## src/rtl/result_tx.sv

```systemverilog
// rtl/result_tx.sv - frames MMU result matrices and dimension errors into a byte stream
module result_tx #(
  parameter int ACC_SIZE   = 24,
  parameter int WORD_BYTES = 3
) (
  input  logic                clk,
  input  logic                rst,
  input  logic                dim_fifo_empty,
  input  logic [7:0]          dim_x_in,
  input  logic [7:0]          dim_y_in,
  output logic                dim_fifo_rd,
  input  logic                data_fifo_empty,
  input  logic [ACC_SIZE-1:0] data_in,
  output logic                data_fifo_rd,
  input  logic                dim_error,
  input  logic                tx_busy,
  output logic                tx_start,
  output logic [7:0]          tx_data,
  output logic                tx_active
);

  localparam int SH_W = WORD_BYTES * 8;
  localparam int BC_W = (WORD_BYTES > 1) ? $clog2(WORD_BYTES) : 1;
  localparam logic [7:0]      HDR_BYTE  = 8'hA5;
  localparam logic [7:0]      ERR_BYTE  = 8'hEE;
  localparam logic [BC_W-1:0] LAST_BYTE = BC_W'(WORD_BYTES - 1);

  typedef enum logic [2:0] {
    IDLE,
    HDR,
    DIMX,
    DIMY,
    LOAD,
    BYTES,
    ERR
  } state_t;

  state_t r_state;
  state_t w_state_nxt;

  logic            r_tx_start;
  logic [7:0]      r_tx_data;
  logic            r_dim_rd;
  logic            r_data_rd;
  logic            r_err_pend;
  logic [7:0]      r_dim_x;
  logic [7:0]      r_dim_y;
  logic [15:0]     r_words;
  logic [SH_W-1:0] r_shift;
  logic [BC_W-1:0] r_byte_idx;

  logic            w_tx_ready;
  logic            w_send;
  logic [7:0]      w_send_byte;
  logic            w_pop_dim;
  logic            w_pop_data;
  logic            w_load_cnt;
  logic            w_shift;
  logic            w_err_clr;
  logic [15:0]     w_prod;
  logic [SH_W-1:0] w_ext;
  logic            w_last_byte;

  // The cycle in which tx_start is high is the guard: the transmitter has
  // not yet had a chance to raise tx_busy for the byte just issued.
  assign w_tx_ready  = !tx_busy && !r_tx_start;
  assign w_prod      = 16'(r_dim_x) * 16'(r_dim_y);
  assign w_ext       = SH_W'($signed(data_in));
  assign w_last_byte = (r_byte_idx == LAST_BYTE);

  always_comb begin
    w_state_nxt = r_state;
    w_send      = 1'b0;
    w_send_byte = 8'h00;
    w_pop_dim   = 1'b0;
    w_pop_data  = 1'b0;
    w_load_cnt  = 1'b0;
    w_shift     = 1'b0;
    w_err_clr   = 1'b0;
    case (r_state)
      IDLE: begin
        if (r_err_pend && w_tx_ready) begin
          w_state_nxt = ERR;
        end else if (!dim_fifo_empty && w_tx_ready) begin
          w_state_nxt = HDR;
          w_pop_dim   = 1'b1;
          w_send      = 1'b1;
          w_send_byte = HDR_BYTE;
        end
      end
      HDR: begin
        if (w_tx_ready) begin
          w_state_nxt = DIMX;
          w_send      = 1'b1;
          w_send_byte = r_dim_x;
        end
      end
      DIMX: begin
        if (w_tx_ready) begin
          w_state_nxt = DIMY;
          w_send      = 1'b1;
          w_send_byte = r_dim_y;
        end
      end
      DIMY: begin
        w_load_cnt  = 1'b1;
        w_state_nxt = (w_prod == 16'd0) ? IDLE : LOAD;
      end
      LOAD: begin
        if (!data_fifo_empty) begin
          w_pop_data  = 1'b1;
          w_state_nxt = BYTES;
        end
      end
      BYTES: begin
        if (w_tx_ready) begin
          w_send      = 1'b1;
          w_send_byte = r_shift[SH_W-1 -: 8];
          w_shift     = 1'b1;
          if (w_last_byte) begin
            w_state_nxt = (r_words != 16'd0) ? LOAD : IDLE;
          end
        end
      end
      ERR: begin
        w_send      = 1'b1;
        w_send_byte = ERR_BYTE;
        w_err_clr   = 1'b1;
        w_state_nxt = IDLE;
      end
      default: w_state_nxt = IDLE;
    endcase
  end

  always_ff @(posedge clk) begin
    if (rst) begin
      r_state <= IDLE;
    end else begin
      r_state <= w_state_nxt;
    end
  end

  always_ff @(posedge clk) begin
    if (rst) begin
      r_tx_start <= 1'b0;
      r_tx_data  <= 8'h00;
      r_dim_rd   <= 1'b0;
      r_data_rd  <= 1'b0;
      r_err_pend <= 1'b0;
      r_dim_x    <= 8'h00;
      r_dim_y    <= 8'h00;
      r_words    <= 16'd0;
      r_shift    <= '0;
      r_byte_idx <= '0;
    end else begin
      r_tx_start <= w_send;
      r_dim_rd   <= w_pop_dim;
      r_data_rd  <= w_pop_data;
      if (w_send) begin
        r_tx_data <= w_send_byte;
      end
      // A pulse arriving on the clearing edge survives and yields another 0xEE.
      r_err_pend <= dim_error || (r_err_pend && !w_err_clr);
      if (w_pop_dim) begin
        r_dim_x <= dim_x_in;
        r_dim_y <= dim_y_in;
      end
      if (w_load_cnt) begin
        r_words <= w_prod;
      end else if (w_pop_data) begin
        r_words <= r_words - 16'd1;
      end
      if (w_pop_data) begin
        r_shift    <= w_ext;
        r_byte_idx <= '0;
      end else if (w_shift) begin
        r_shift    <= r_shift << 8;
        r_byte_idx <= r_byte_idx + BC_W'(1);
      end
    end
  end

  assign tx_start     = r_tx_start;
  assign tx_data      = r_tx_data;
  assign dim_fifo_rd  = r_dim_rd;
  assign data_fifo_rd = r_data_rd;
  assign tx_active    = (r_state != IDLE);

endmodule

```

## config.mk

```make
export PLATFORM = asap7
export DESIGN_NAME = result_tx
export DESIGN_NICKNAME = d
export VERILOG_FILES = /design/src/rtl/result_tx.sv
export SDC_FILE = /design/constraint.sdc
export NUM_CORES = 1
export LEC_CHECK = 0
export ABC_AREA = 1
export BUFFER_PORTS_ARGS = -buffer_cell BUFx2_ASAP7_75t_R
export CAP_MARGIN = 40
export CELL_PAD_IN_SITES_DETAIL_PLACEMENT = 0
export CELL_PAD_IN_SITES_GLOBAL_PLACEMENT = 1
export CORE_MARGIN = 1
export CORE_UTILIZATION = 40
export CORNER = TC
export DETAILED_ROUTE_END_ITERATION = 10
export PLACE_DENSITY_LB_ADDON = 0.1
export SLEW_MARGIN = 30
export SYNTH_ARGS = -nofsm -noshare
export SYNTH_HDL_FRONTEND = slang
export SYNTH_SLANG_ARGS = --single-unit
```

## constraint.sdc

```tcl
# times in ps, capacitances in fF
create_clock -name clk -period 1100 [get_ports clk]
set_input_delay 110 -clock clk [delete_from_list [all_inputs] [get_ports clk]]
set_output_delay 110 -clock clk [all_outputs]
set_load 2 [all_outputs]
```

Yosys cells after proc, flatten, opt, wreduce, memory -nomap -nowiden:

Cells that the tools add are included.

* register bits after elaboration: 73
* output and inout bits: 12
* word-level logic and storage cells: 75
* input bits: 46

* add/subtract/negate cells: 2
* multiplexer cells: 30
* reductions and logical operators: 18
* multipliers: 1
* equal/unequal tests: 13

Operators by type and width (number)
* $mux 24: 2
* $mux 8: 5
* $pmux 8 s5: 1
* $mux 16: 2
* $mux 3: 9
* $pmux 3 s6: 1
* $logic_not 16->1: 1
* $mul 8x8->16: 1
* $reduce_bool 16->1: 1
* $sub 16x1->16 const B: 1
* $ne 2x2->1 const B: 5
* $eq 3x3->1 const B: 3
* $mux 1: 9
* $eq 3x2->1 const B: 2
* $reduce_and 6->1: 1
* $logic_and 1x1->1: 4
* $logic_not 1->1: 4
* $reduce_bool 2->1: 2
* $eq 3x1->1 const B: 1
* $logic_not 3->1: 1
* $ne 3x3->1 const B: 1
* $pmux 1 s3: 1
* $reduce_bool 3->1: 1
* $reduce_or 3->1: 1
* 4 further kinds: 4

Longest topological paths before layout:

Gate-level depths: netlist of the first run.

* depth after elaboration: 6
* gate-level depth with buffers: 22
* mapped depth without buffers: 21

Worst setup path before layout of the first run:

Ideal clock, no wire load.

* path kind: register -> register
* start: register r_dim_y[6]
* end: register r_state[2]
* data required time: 1079.4 ps
* library setup time: 20.6 ps
* arrival time: 572.2 ps
* period minus slack after synthesis: 592.8 ps
* buffers on the path: 1
* slack: 507.2 ps
* stages on the path, launching flop included: 20
* path through: DFFHQNx1 -> BUFx2 -> NOR2x1 -> FAx1 -> INVx1 -> FAx1 -> INVx1 -> FAx1 -> INVx1 -> FAx1 -> AND2x2 -> NOR2x1 -> AND2x2 -> AOI21x1 -> OA21x2 -> OAI21x1 -> XNOR2x2 -> NAND3x1 -> OAI21x1 -> AOI21x1

* word-level cells in the longest chain between the ends: 4

Ends and longest elaborated chain
* from (decl): RTL line 47 `logic [7:0] r_dim_y;`
* from (signal assigned): RTL line 166 `r_dim_y <= dim_y_in;`
* $mul 8x8->16: RTL line 67 `assign w_prod = 16'(r_dim_x) * 16'(r_dim_y);`
* $logic_not 16->1: RTL line 107 `w_state_nxt = (w_prod == 16'd0) ? IDLE : LOAD;`
* $mux 3: RTL line 107
* $pmux 3 s6: RTL line 80 `case (r_state)`
* to (signal assigned): RTL line 139 `r_state <= w_state_nxt;`
* to (decl): RTL line 38 `state_t r_state;`

Every way passes these cells.
A chain may end at the register's enable or synchronous reset.

Worst setup path in the final report of the first run:

* start: register r_dim_y[2]
* end: register r_state[2]

Same word-level chain as after synthesis.

==> results.cfg, run 1 <==
[run_status]
status = finished clean

[sta]
fin_skew_ps = 5.75
fmax_mhz = 1530
slew_headroom = 0.390
drv_slew = 0
tightest_slew_ps = 195
finalSetupTns_ps = 0
min_period_ps = 654
finalHoldViolCount = 0
setup_violations = 0
setup_slack_ps = 446
grt_setup_unrepaired = no
fin_crit_sh = 0.595

[clock_network]
clk_latency_ps = 67
cts_tree = done
clockRootBuffer = BUFx4
cts_setup_buffers = 0
cts.sinks = 73
cts_buffers = 9
htreeDepth = 3
ctsHoldBuffers = 0
cts_buffer_depth = 2
cts_resized = 0
clkSlewWorstSetupHoldPaths_ps = 28

[drt]
ant_nets = 0
m4WireLength_um = 108
drc_errors = 0
first_pass_iters = 4
viasPerCell = 6.61
drt_iter0_markers = 135
wirelength_mm = 1.79
via_count = 6169
routedLengthm2_um = 767
avgRoutedWirePerCell_um = 1.92
wl_m3_um = 872

[global_route]
grt_max_degree = 51
first_global_vias = 6047
grtUsageTotal = 0.0781
gr-total-overflow = 0
grt_first_pass_wirelength_mm = 2.89

[layout]
num_antenna_cells = 0
seq_area_um2 = 21.3
syn2layout_area_growth_pct = 6.85
finalNetCount = 898
n_fill_cell = 1178
drive_gt1_frac = 0.296
multi_input_comb_area_um2 = 57.6

[logic_synthesis]
synthDistinctLibCells = 36
syn_area_um2 = 89.3
ys_ff_latch = 73
synthArstFlopShare = 0
ys_seq_area_frac = 0.238
avgSynthCellArea_um2 = 0.114
ys.flop_type = DFFHQNx1
synth_nets = 866
synthCells = 786
yosys_warnings = 1

[place]
place_ws_ps = 443
place_congestion = 0.556
dp_hpwl_mm = 1.42
numPortBuffers = 57

[run]
max_cap_viol_count = 0

[power_and_ir_drop]
total_power_mw = 0.358
power.density_nw_per_um2 = 3750
p_leak_nw = 90.8
peakVddDrop_v = 0.00130

[critical_path]
crit_family = adder cells
worstSetupPathType = flip-flop to flip-flop
crit_arrival_ps = 714
worstPathRequired_ps = 1160
crit_buf_inv = 0
critical-path-max-stage-delay_ps = 106
cp_cell_sequence = NOR2x1 -> AND2x2 -> FAx1 -> XOR2x2 -> FAx1 -> FAx1 -> AO21x1 -> NOR3x1 -> OAI21x1 -> NOR2x1 -> NAND3x1 -> NOR2x1 -> OAI21x1 -> NOR2x1 -> OAI21x1 -> OAI21x1 -> AOI21x1
slowest_stage = FAx1
cp-start-kind = flip-flop
endpoint_kind = flip-flop
path_max_fanout = 9

[floorplan]
coreArea_um2 = 221
die_y_um = 16.9
fp.dieW_um = 16.9
start_util = 0.404
rows = 55
io_pins = 58
die_area_um2 = 287

[worst_hold_path]
holdCritPathClass = input port to flip-flop
-- final timing paths --
| kind | start | end | slack, ps | depth (start not counted) |
|---|---|---|---|---|
| max reg2reg | r_dim_y[2]$_SDFFE_PP0P_ | r_state[2]$_SDFFE_PP0P_ | 446 | 17 |
| max | r_dim_y[2]$_SDFFE_PP0P_ | r_state[2]$_SDFFE_PP0P_ | 446 | 17 |
| min | dim_error | r_err_pend$_SDFF_PP0_ | 63 | 2 |
| min reg2reg | tx_data[4]$_SDFFE_PP0P_ | tx_data[4]$_SDFFE_PP0P_ | 63 | 2 |
-- sequential cells by signal (all words and copies together) (netlist names) --
| signal | flops |
|---|---|
| r_shift | 24 |
| tx_data | 8 |
| r_state | 3 |
| dim_fifo_rd | 1 |
| r_words | 16 |
| r_dim_y | 8 |
| tx_start | 1 |
| r_err_pend | 1 |
| r_dim_x | 8 |
| data_fifo_rd | 1 |
| r_byte_idx | 2 |
-- power breakdown --
| part | switching, mW | internal (mW) |
|---|---|---|
| logic | 0.0942 | 0.0794 |
| clock network | 0.0316 | 0.0304 |
| registers | 0.0190 | 0.104 |
| total | 0.145 | 0.214 |
-- final cells by class --
| cell class | instances | area share |
|---|---|---|
| Inverter | 145 | 0.0664 |
| Clock inverter | 4 | 0.00596 |
| Tap cell | 110 | 0.0336 |
| Multi-Input combinational cell | 527 | 0.603 |
| Sequential cell | 73 | 0.223 |
| Timing Repair Buffer | 62 | 0.0505 |
| Clock buffer | 12 | 0.0171 |
-- logic make-up after synthesis --
logic type      count (synthesis)  share of synthesized area
compound gates                196                      0.230
xor+xnor                       40                     0.0728
flops                          73                      0.238
buf+inv                       186                      0.117
simple gates                  257                      0.264
fa+ha+maj                      34                     0.0777
-- stage by stage --
step,area [um^2],std cells,hold slack [ps],utilization
global route,95.5,933,58.2,0.431
floorplan,89.3,786,64.4,-
detailed placement,93.3,917,63.2,0.421
global placement,92.7,913,63.1,0.419
CTS,95.5,933,61.2,0.431
finish,95.5,933,63.1,0.431
-- synthesized netlist by cell type, types with 6 or more instances --
library cell | instances | area share
NOR2x1 | 107 | 0.10
AND2x2 | 46 | 0.045
AND3x1 | 26 | 0.025
AOI21x1 | 28 | 0.037
NAND2x1 | 40 | 0.039
FAx1 | 34 | 0.078
DFFHQNx1 | 73 | 0.24
BUFx2 | 32 | 0.026
OR2x2 | 6 | 0.0059
OA211x2 | 7 | 0.0091
OAI21x1 | 15 | 0.020
INVx1 | 145 | 0.071
XOR2x2 | 32 | 0.057
OA21x2 | 67 | 0.077
OR3x1 | 16 | 0.016
AO21x1 | 55 | 0.054
AO32x1 | 12 | 0.016
-- placed cells by master, fill, tap and decap left out, drive strengths merged, types with 26 or more instances in the layout --
master / Yosys / layout
XOR2: 37 / 37
DFFHQN: 73 / 73
AND3: 26 / 26
OA21: 67 / 67
AOI21: 28 / 28
INV: 145 / 148
AND2: 48 / 48
NAND2: 40 / 40
NOR2: 109 / 109
BUF: 41 / 74
AO21: 55 / 55
FA: 34 / 34
-- per-layer routing --
| metal | track usage | share of wire |
|---|---|---|
| M7 | 0 | 0 |
| M6 | 0 | 0 |
| M5 | 0.0175 | 0.023 |
| M4 | 0.0184 | 0.060 |
| M3 | 0.156 | 0.49 |
| M2 | 0.189 | 0.43 |
No activity file was read; power rests on OpenSTA's default activity.
==> run 2: changes to the inputs <==
==> constraint.sdc (replaced) <==
# times in ps, capacitances in fF
create_clock -name clk -period 685 [get_ports clk]
set_input_delay 68.5 -clock clk [delete_from_list [all_inputs] [get_ports clk]]
set_output_delay 68.5 -clock clk [all_outputs]
set_load 2 [all_outputs]
==> run 2 against run 1 <==
  * Sequential power grew 55%
  * Global-route usage is essentially flat
  * Critical endpoint unchanged
  * Largest power group unchanged
  * Clock skew shrank 0.31 ps
  * Core utilization grew 0.47 points
  * Highest routed layer unchanged
  * Non-clock buffer count grew 12
==> results.cfg, run 2 (synthesized netlist as in run 1, its figures left out) <==
[run_status]
status = finished clean

[critical_path]
crit_family = adder cells
path_max_fanout = 9
r2r_end = r_state[2]$_SDFFE_PP0P_
worstPathRequired_ps = 737
crit_arrival_ps = 697
crit_buf_inv = 3
r2r_slack_ps = 40
endpoint_kind = flip-flop
reg2reg_from = r_dim_x[3]$_SDFFE_PP0P_
cp-start-kind = flip-flop
worstSetupEndpoint = r_state[2]$_SDFFE_PP0P_
critical-path-max-stage-delay_ps = 97
slowest_stage = DFFHQNx1
cp_cell_sequence = NOR2x1 -> FAx1 -> INVx1 -> FAx1 -> INVx1 -> FAx1 -> INVx1 -> FAx1 -> AND2x2 -> NOR2x1 -> AND2x2 -> AOI21x1 -> OA21x2 -> OAI21x1 -> XNOR2x2 -> NAND3x1 -> OAI21x1 -> AOI21x1
cp_common_cell = FAx1
crit_path_start = r_dim_x[3]$_SDFFE_PP0P_
worstSetupPathType = flip-flop to flip-flop
reg2regPathDepth = 18
path_depth = 18

[layout]
finalNetCount = 910
syn2layout_area_growth_pct = 8.03
num_antenna_cells = 0
reg.largest.list = r_shift: 24 flops, r_words: 16 flops
largest_reg_flops = 24
drive_gt1_frac = 0.307
layout_common_cells = 145 x INVx1, 107 x NOR2x1, 73 x DFFHQNx1
top_register = r_shift
n_fill_cell = 1235
layout_commonest_cell = INVx1

[clock_network]
cts.sinks = 73
clockRootBuffer = BUFx4
cts_setup_buffers = 0
ctsHoldBuffers = 0
clkSlewWorstSetupHoldPaths_ps = 26
clk_latency_ps = 66
cts_resized = 0
htreeDepth = 3
cts_buffer_depth = 2
cts_tree = done
cts_buffers = 9

[sta]
fmax_mhz = 1550
whs_ps = 23.2
setup_violations = 0
slew_headroom = 0.477
fin_skew_ps = 5.44
finalHoldViolCount = 0
grt_setup_unrepaired = no
min_period_ps = 645
fin_crit_sh = 0.942
drv_slew = 0
finalSetupTns_ps = 0
tightest_slew_ps = 168

[worst_hold_path]
holdCritStartpoint = dim_y_in[7]
holdCritPathClass = input port to flip-flop

[drt]
routedLengthm2_um = 770
ant_nets = 0
m4WireLength_um = 97
wirelength_mm = 1.78
avgRoutedWirePerCell_um = 1.88
via_count = 6127
wl_m3_um = 867
drc_errors = 0
first_pass_iters = 4
drt_iter0_markers = 129
viasPerCell = 6.48

[floorplan]
die_y_um = 16.9
start_util = 0.404
io_pins = 58
fp.dieW_um = 16.9
die_area_um2 = 287
rows = 55
coreArea_um2 = 221

[place]
place_congestion = 0.557
numPortBuffers = 57
dp_hpwl_mm = 1.43

[global_route]
first_global_vias = 5983
grt_first_pass_wirelength_mm = 2.90
grtUsageTotal = 0.0784
grt_max_degree = 28
gr-total-overflow = 0

[power_and_ir_drop]
p_leak_nw = 92.9
power.density_nw_per_um2 = 5990
peakVddDrop_v = 0.00220

[run]
max_cap_viol_count = 0
==> run 2: cell count changes in the layout (fill, tap and decap cells not counted) <==
cell and change:
BUFx3 +12
==> run 2: layer usage <==
layer,global-route usage,share of wire,up-vias
M7,0,0,-
M3,0.157,0.49,248
M1,-,-,2486
M2,0.189,0.43,3348
M5,0.0174,0.024,0
M4,0.0177,0.055,45
M6,0,0,0
==> run 2: how the worst min path moves through the flow <==
stage                                    end  slack [ps]  depth (start not counted)
finish               r_dim_y[7]$_SDFFE_PP0P_          23                          2
global route         r_dim_x[5]$_SDFFE_PP0P_          19                          2
CTS                  r_dim_y[7]$_SDFFE_PP0P_          20                          2
detailed placement   tx_data[4]$_SDFFE_PP0P_          63                          2
global placement     tx_data[4]$_SDFFE_PP0P_          63                          2
floorplan           r_words[15]$_SDFFE_PP0P_          64                          2
==> run 2: area by class of cell <==
cell class	count	area (um^2)	area share
clock inverter	4	0.569	0.00589
multi-input combinational	527	57.6	0.597
clock buffer	12	1.63	0.0169
sequential	73	21.3	0.221
tap	110	3.21	0.0332
inverter	145	6.34	0.0657
timing repair buffer	74	5.88	0.0609
==> run 2: stage by stage <==
step	instances	power (mW)	utilization	cell area [um^2]	worst slack, ps
after floorplan	786	0.455	-	89.3	92.2
after global placement	925	0.482	0.424	93.7	42.0
after detailed placement	929	0.486	0.426	94.3	34.6
after CTS	945	0.582	0.436	96.5	35.2
after global routing	945	0.602	0.436	96.5	2.50
final	945	0.578	0.436	96.5	40.0
==> run 2: worst reg2reg max path, delay by kind of cell, from the launching register on <==
family                   cells  stage delay, ps
buffers and inverters        3              60
flip-flops                   1              97
XOR/XNOR                     1              42
AO/OA/AOI/OAI                5              88
adder cells (fa/ha/maj)      4             196
AND/OR/NAND/NOR              5             150
==> run 2: power by group <==
part	internal (mW)	total, mW	leakage (nW)	switching (mW)
sequential	0.167	0.191	16.2	0.0241
combinational	0.131	0.289	74.1	0.158
clock	0.0488	0.0984	2.59	0.0497
total	0.346	0.578	92.9	0.232
==> run 3: changes to the inputs <==
--- a/config.mk
+++ b/config.mk
@@ -11,7 +11,7 @@
 export CELL_PAD_IN_SITES_DETAIL_PLACEMENT = 0
 export CELL_PAD_IN_SITES_GLOBAL_PLACEMENT = 1
 export CORE_MARGIN = 1
-export CORE_UTILIZATION = 40
+export CORE_UTILIZATION = 45
 export CORNER = TC
 export DETAILED_ROUTE_END_ITERATION = 10
 export PLACE_DENSITY_LB_ADDON = 0.1
==> run 3 against run 2 <==
  * First-iteration DRC count down 9.3%
  * Wire length down 3.0%
  * Power up 0.16%
  * Clock power up 0.6%
  * Worst hold slack worse by 0.38 ps
  * Final area down 0.32%
==> results.cfg, run 3 (synthesized netlist as in run 1, its figures left out) <==
[place]
place_congestion = 0.572
placed_cell_area_um2 = 93.8
place_ws_ps = 28.3
numPortBuffers = 57
dp_hpwl_mm = 1.38

[layout]
syn2layout_area_growth_pct = 7.69
num_antenna_cells = 0
drive_gt1_frac = 0.307
final_area_um2 = 96.2
finalNetCount = 909
top_register = r_shift
layout_common_cells = 145 x INVx1, 107 x NOR2x1, 72 x DFFHQNx1
reg.largest.list = r_shift: 24 flops, r_words: 16 flops
largest_reg_flops = 24
layout_commonest_cell = INVx1

[global_route]
gr-total-overflow = 0
grt_use_m4 = 0.0211
gr-max-usage-layer = M2
grtUsagem3 = 0.165
grtUsageTotal = 0.0835
grt_max_degree = 29
grt_first_pass_wirelength_mm = 2.84
first_global_vias = 5998
m2_usage = 0.198

[critical_path]
slowest_stage = DFFHQNx1
crit_arrival_ps = 695
r2r_slack_ps = 42
worstPathRequired_ps = 736
crit_family = adder cells
crit_buf_inv = 3
path_max_fanout = 9
cp_common_cell = FAx1
endpoint_kind = flip-flop
cp_cell_sequence = NOR2x1 -> FAx1 -> INVx1 -> FAx1 -> INVx1 -> FAx1 -> INVx1 -> FAx1 -> AND2x2 -> NOR2x1 -> AND2x2 -> AOI21x1 -> OA21x2 -> OAI21x1 -> XNOR2x2 -> NAND3x1 -> OAI21x1 -> AOI21x1
worstSetupPathType = flip-flop to flip-flop
cp-start-kind = flip-flop
critical-path-max-stage-delay_ps = 96

[floorplan]
start_util = 0.462
die_y_um = 16.1
die_area_um2 = 259
io_pins = 58
coreArea_um2 = 193
fp.dieW_um = 16.1
rows = 51

[worst_hold_path]
holdCritPathClass = input port to flip-flop

[clock_network]
cts.sinks = 73
ctsHoldBuffers = 0
clkSlewWorstSetupHoldPaths_ps = 27
clockRootBuffer = BUFx4
cts_tree = done
cts_buffers = 9
clk_latency_ps = 65
cts_buffer_depth = 2
htreeDepth = 3

[run_status]
status = finished clean

[sta]
finalSetupTns_ps = 0
setup_violations = 0
fin_skew_ps = 4.94
whs_ps = 22.8
drv_slew = 0
fmax_mhz = 1550
finalHoldViolCount = 0
tightest_slew_ps = 187
min_period_ps = 643
setup_slack_ps = 41.6
grt_setup_unrepaired = no
slew_headroom = 0.414
fin_crit_sh = 0.939

[power_and_ir_drop]
peakVddDrop_v = 0.00176
power.density_nw_per_um2 = 6020
p_leak_nw = 92.9
total_power_mw = 0.579

[drt]
ant_nets = 0
drc_errors = 0
via_count = 6128
wirelength_mm = 1.73
routedLengthm2_um = 736
drt_iter0_markers = 117
avgRoutedWirePerCell_um = 1.84
viasPerCell = 6.55
first_pass_iters = 4
wl_m3_um = 828
m4WireLength_um = 110

[run]
max_cap_viol_count = 0
==> run 3: where the power goes <==
part	internal [mW]	switching [mW]
Combinational	0.131	0.158
Clock	0.0488	0.0502
Sequential	0.167	0.0246
Total	0.347	0.232
==> run 3: area by class of cell <==
type | count | area, um^2
Tap cell | 102 | 2.97
Clock inverter | 4 | 0.569
Clock buffer | 12 | 1.63
Inverter | 145 | 6.34
Sequential cell | 73 | 21.3
Fill cell | 1084 | 97.1
Multi-Input combinational cell | 527 | 57.6
Timing Repair Buffer | 73 | 5.79
==> run 3: per-stage QoR <==
step           cells   util
2_1_floorplan    786      -
6_report         936  0.498
3_5_place_dp     918  0.485
3_3_place_gp     914  0.482
4_1_cts          934  0.497
5_1_grt          936  0.498
==> run 3: timing repair <==
action / 4_1_cts / 5_1_grt
hold endpoints to repair: 0 / 0
endpoints found under the setup margin: 0 / 1
gates resized for setup: 0 / 1
setup buffers: 0 / 2
==> run 3: worst register-to-register path, stage by stage (launching register included) <==
cell,delay (ps)
DFFHQNx1,96
NOR2x1,33
FAx1,49
INVx1,19
FAx1,43
INVx1,21
FAx1,42
INVx1,20
FAx1,62
AND2x2,36
NOR2x1,28
AND2x2,31
AOI21x1,13
OA21x2,29
OAI21x1,18
XNOR2x2,42
NAND3x1,19
OAI21x1,12
AOI21x1,17
==> run 3: layer usage <==
metal | part of all wire | vias to the layer above
M1 | - | 2485
M2 | 0.43 | 3354
M3 | 0.48 | 247
M4 | 0.064 | 42
M5 | 0.029 | 0
M6 | 0 | 0
M7 | 0 | -
==> run 3: path summary, 6_finish.rpt <==
check,start,endpoint,depth (start not counted)
min,dim_x_in[4],r_dim_x[4]$_SDFFE_PP0P_,2
max,r_dim_y[2]$_SDFFE_PP0P_,r_state[2]$_SDFFE_PP0P_,18
min reg2reg,tx_data[4]$_SDFFE_PP0P_,tx_data[4]$_SDFFE_PP0P_,2
max reg2reg,r_dim_y[2]$_SDFFE_PP0P_,r_state[2]$_SDFFE_PP0P_,18
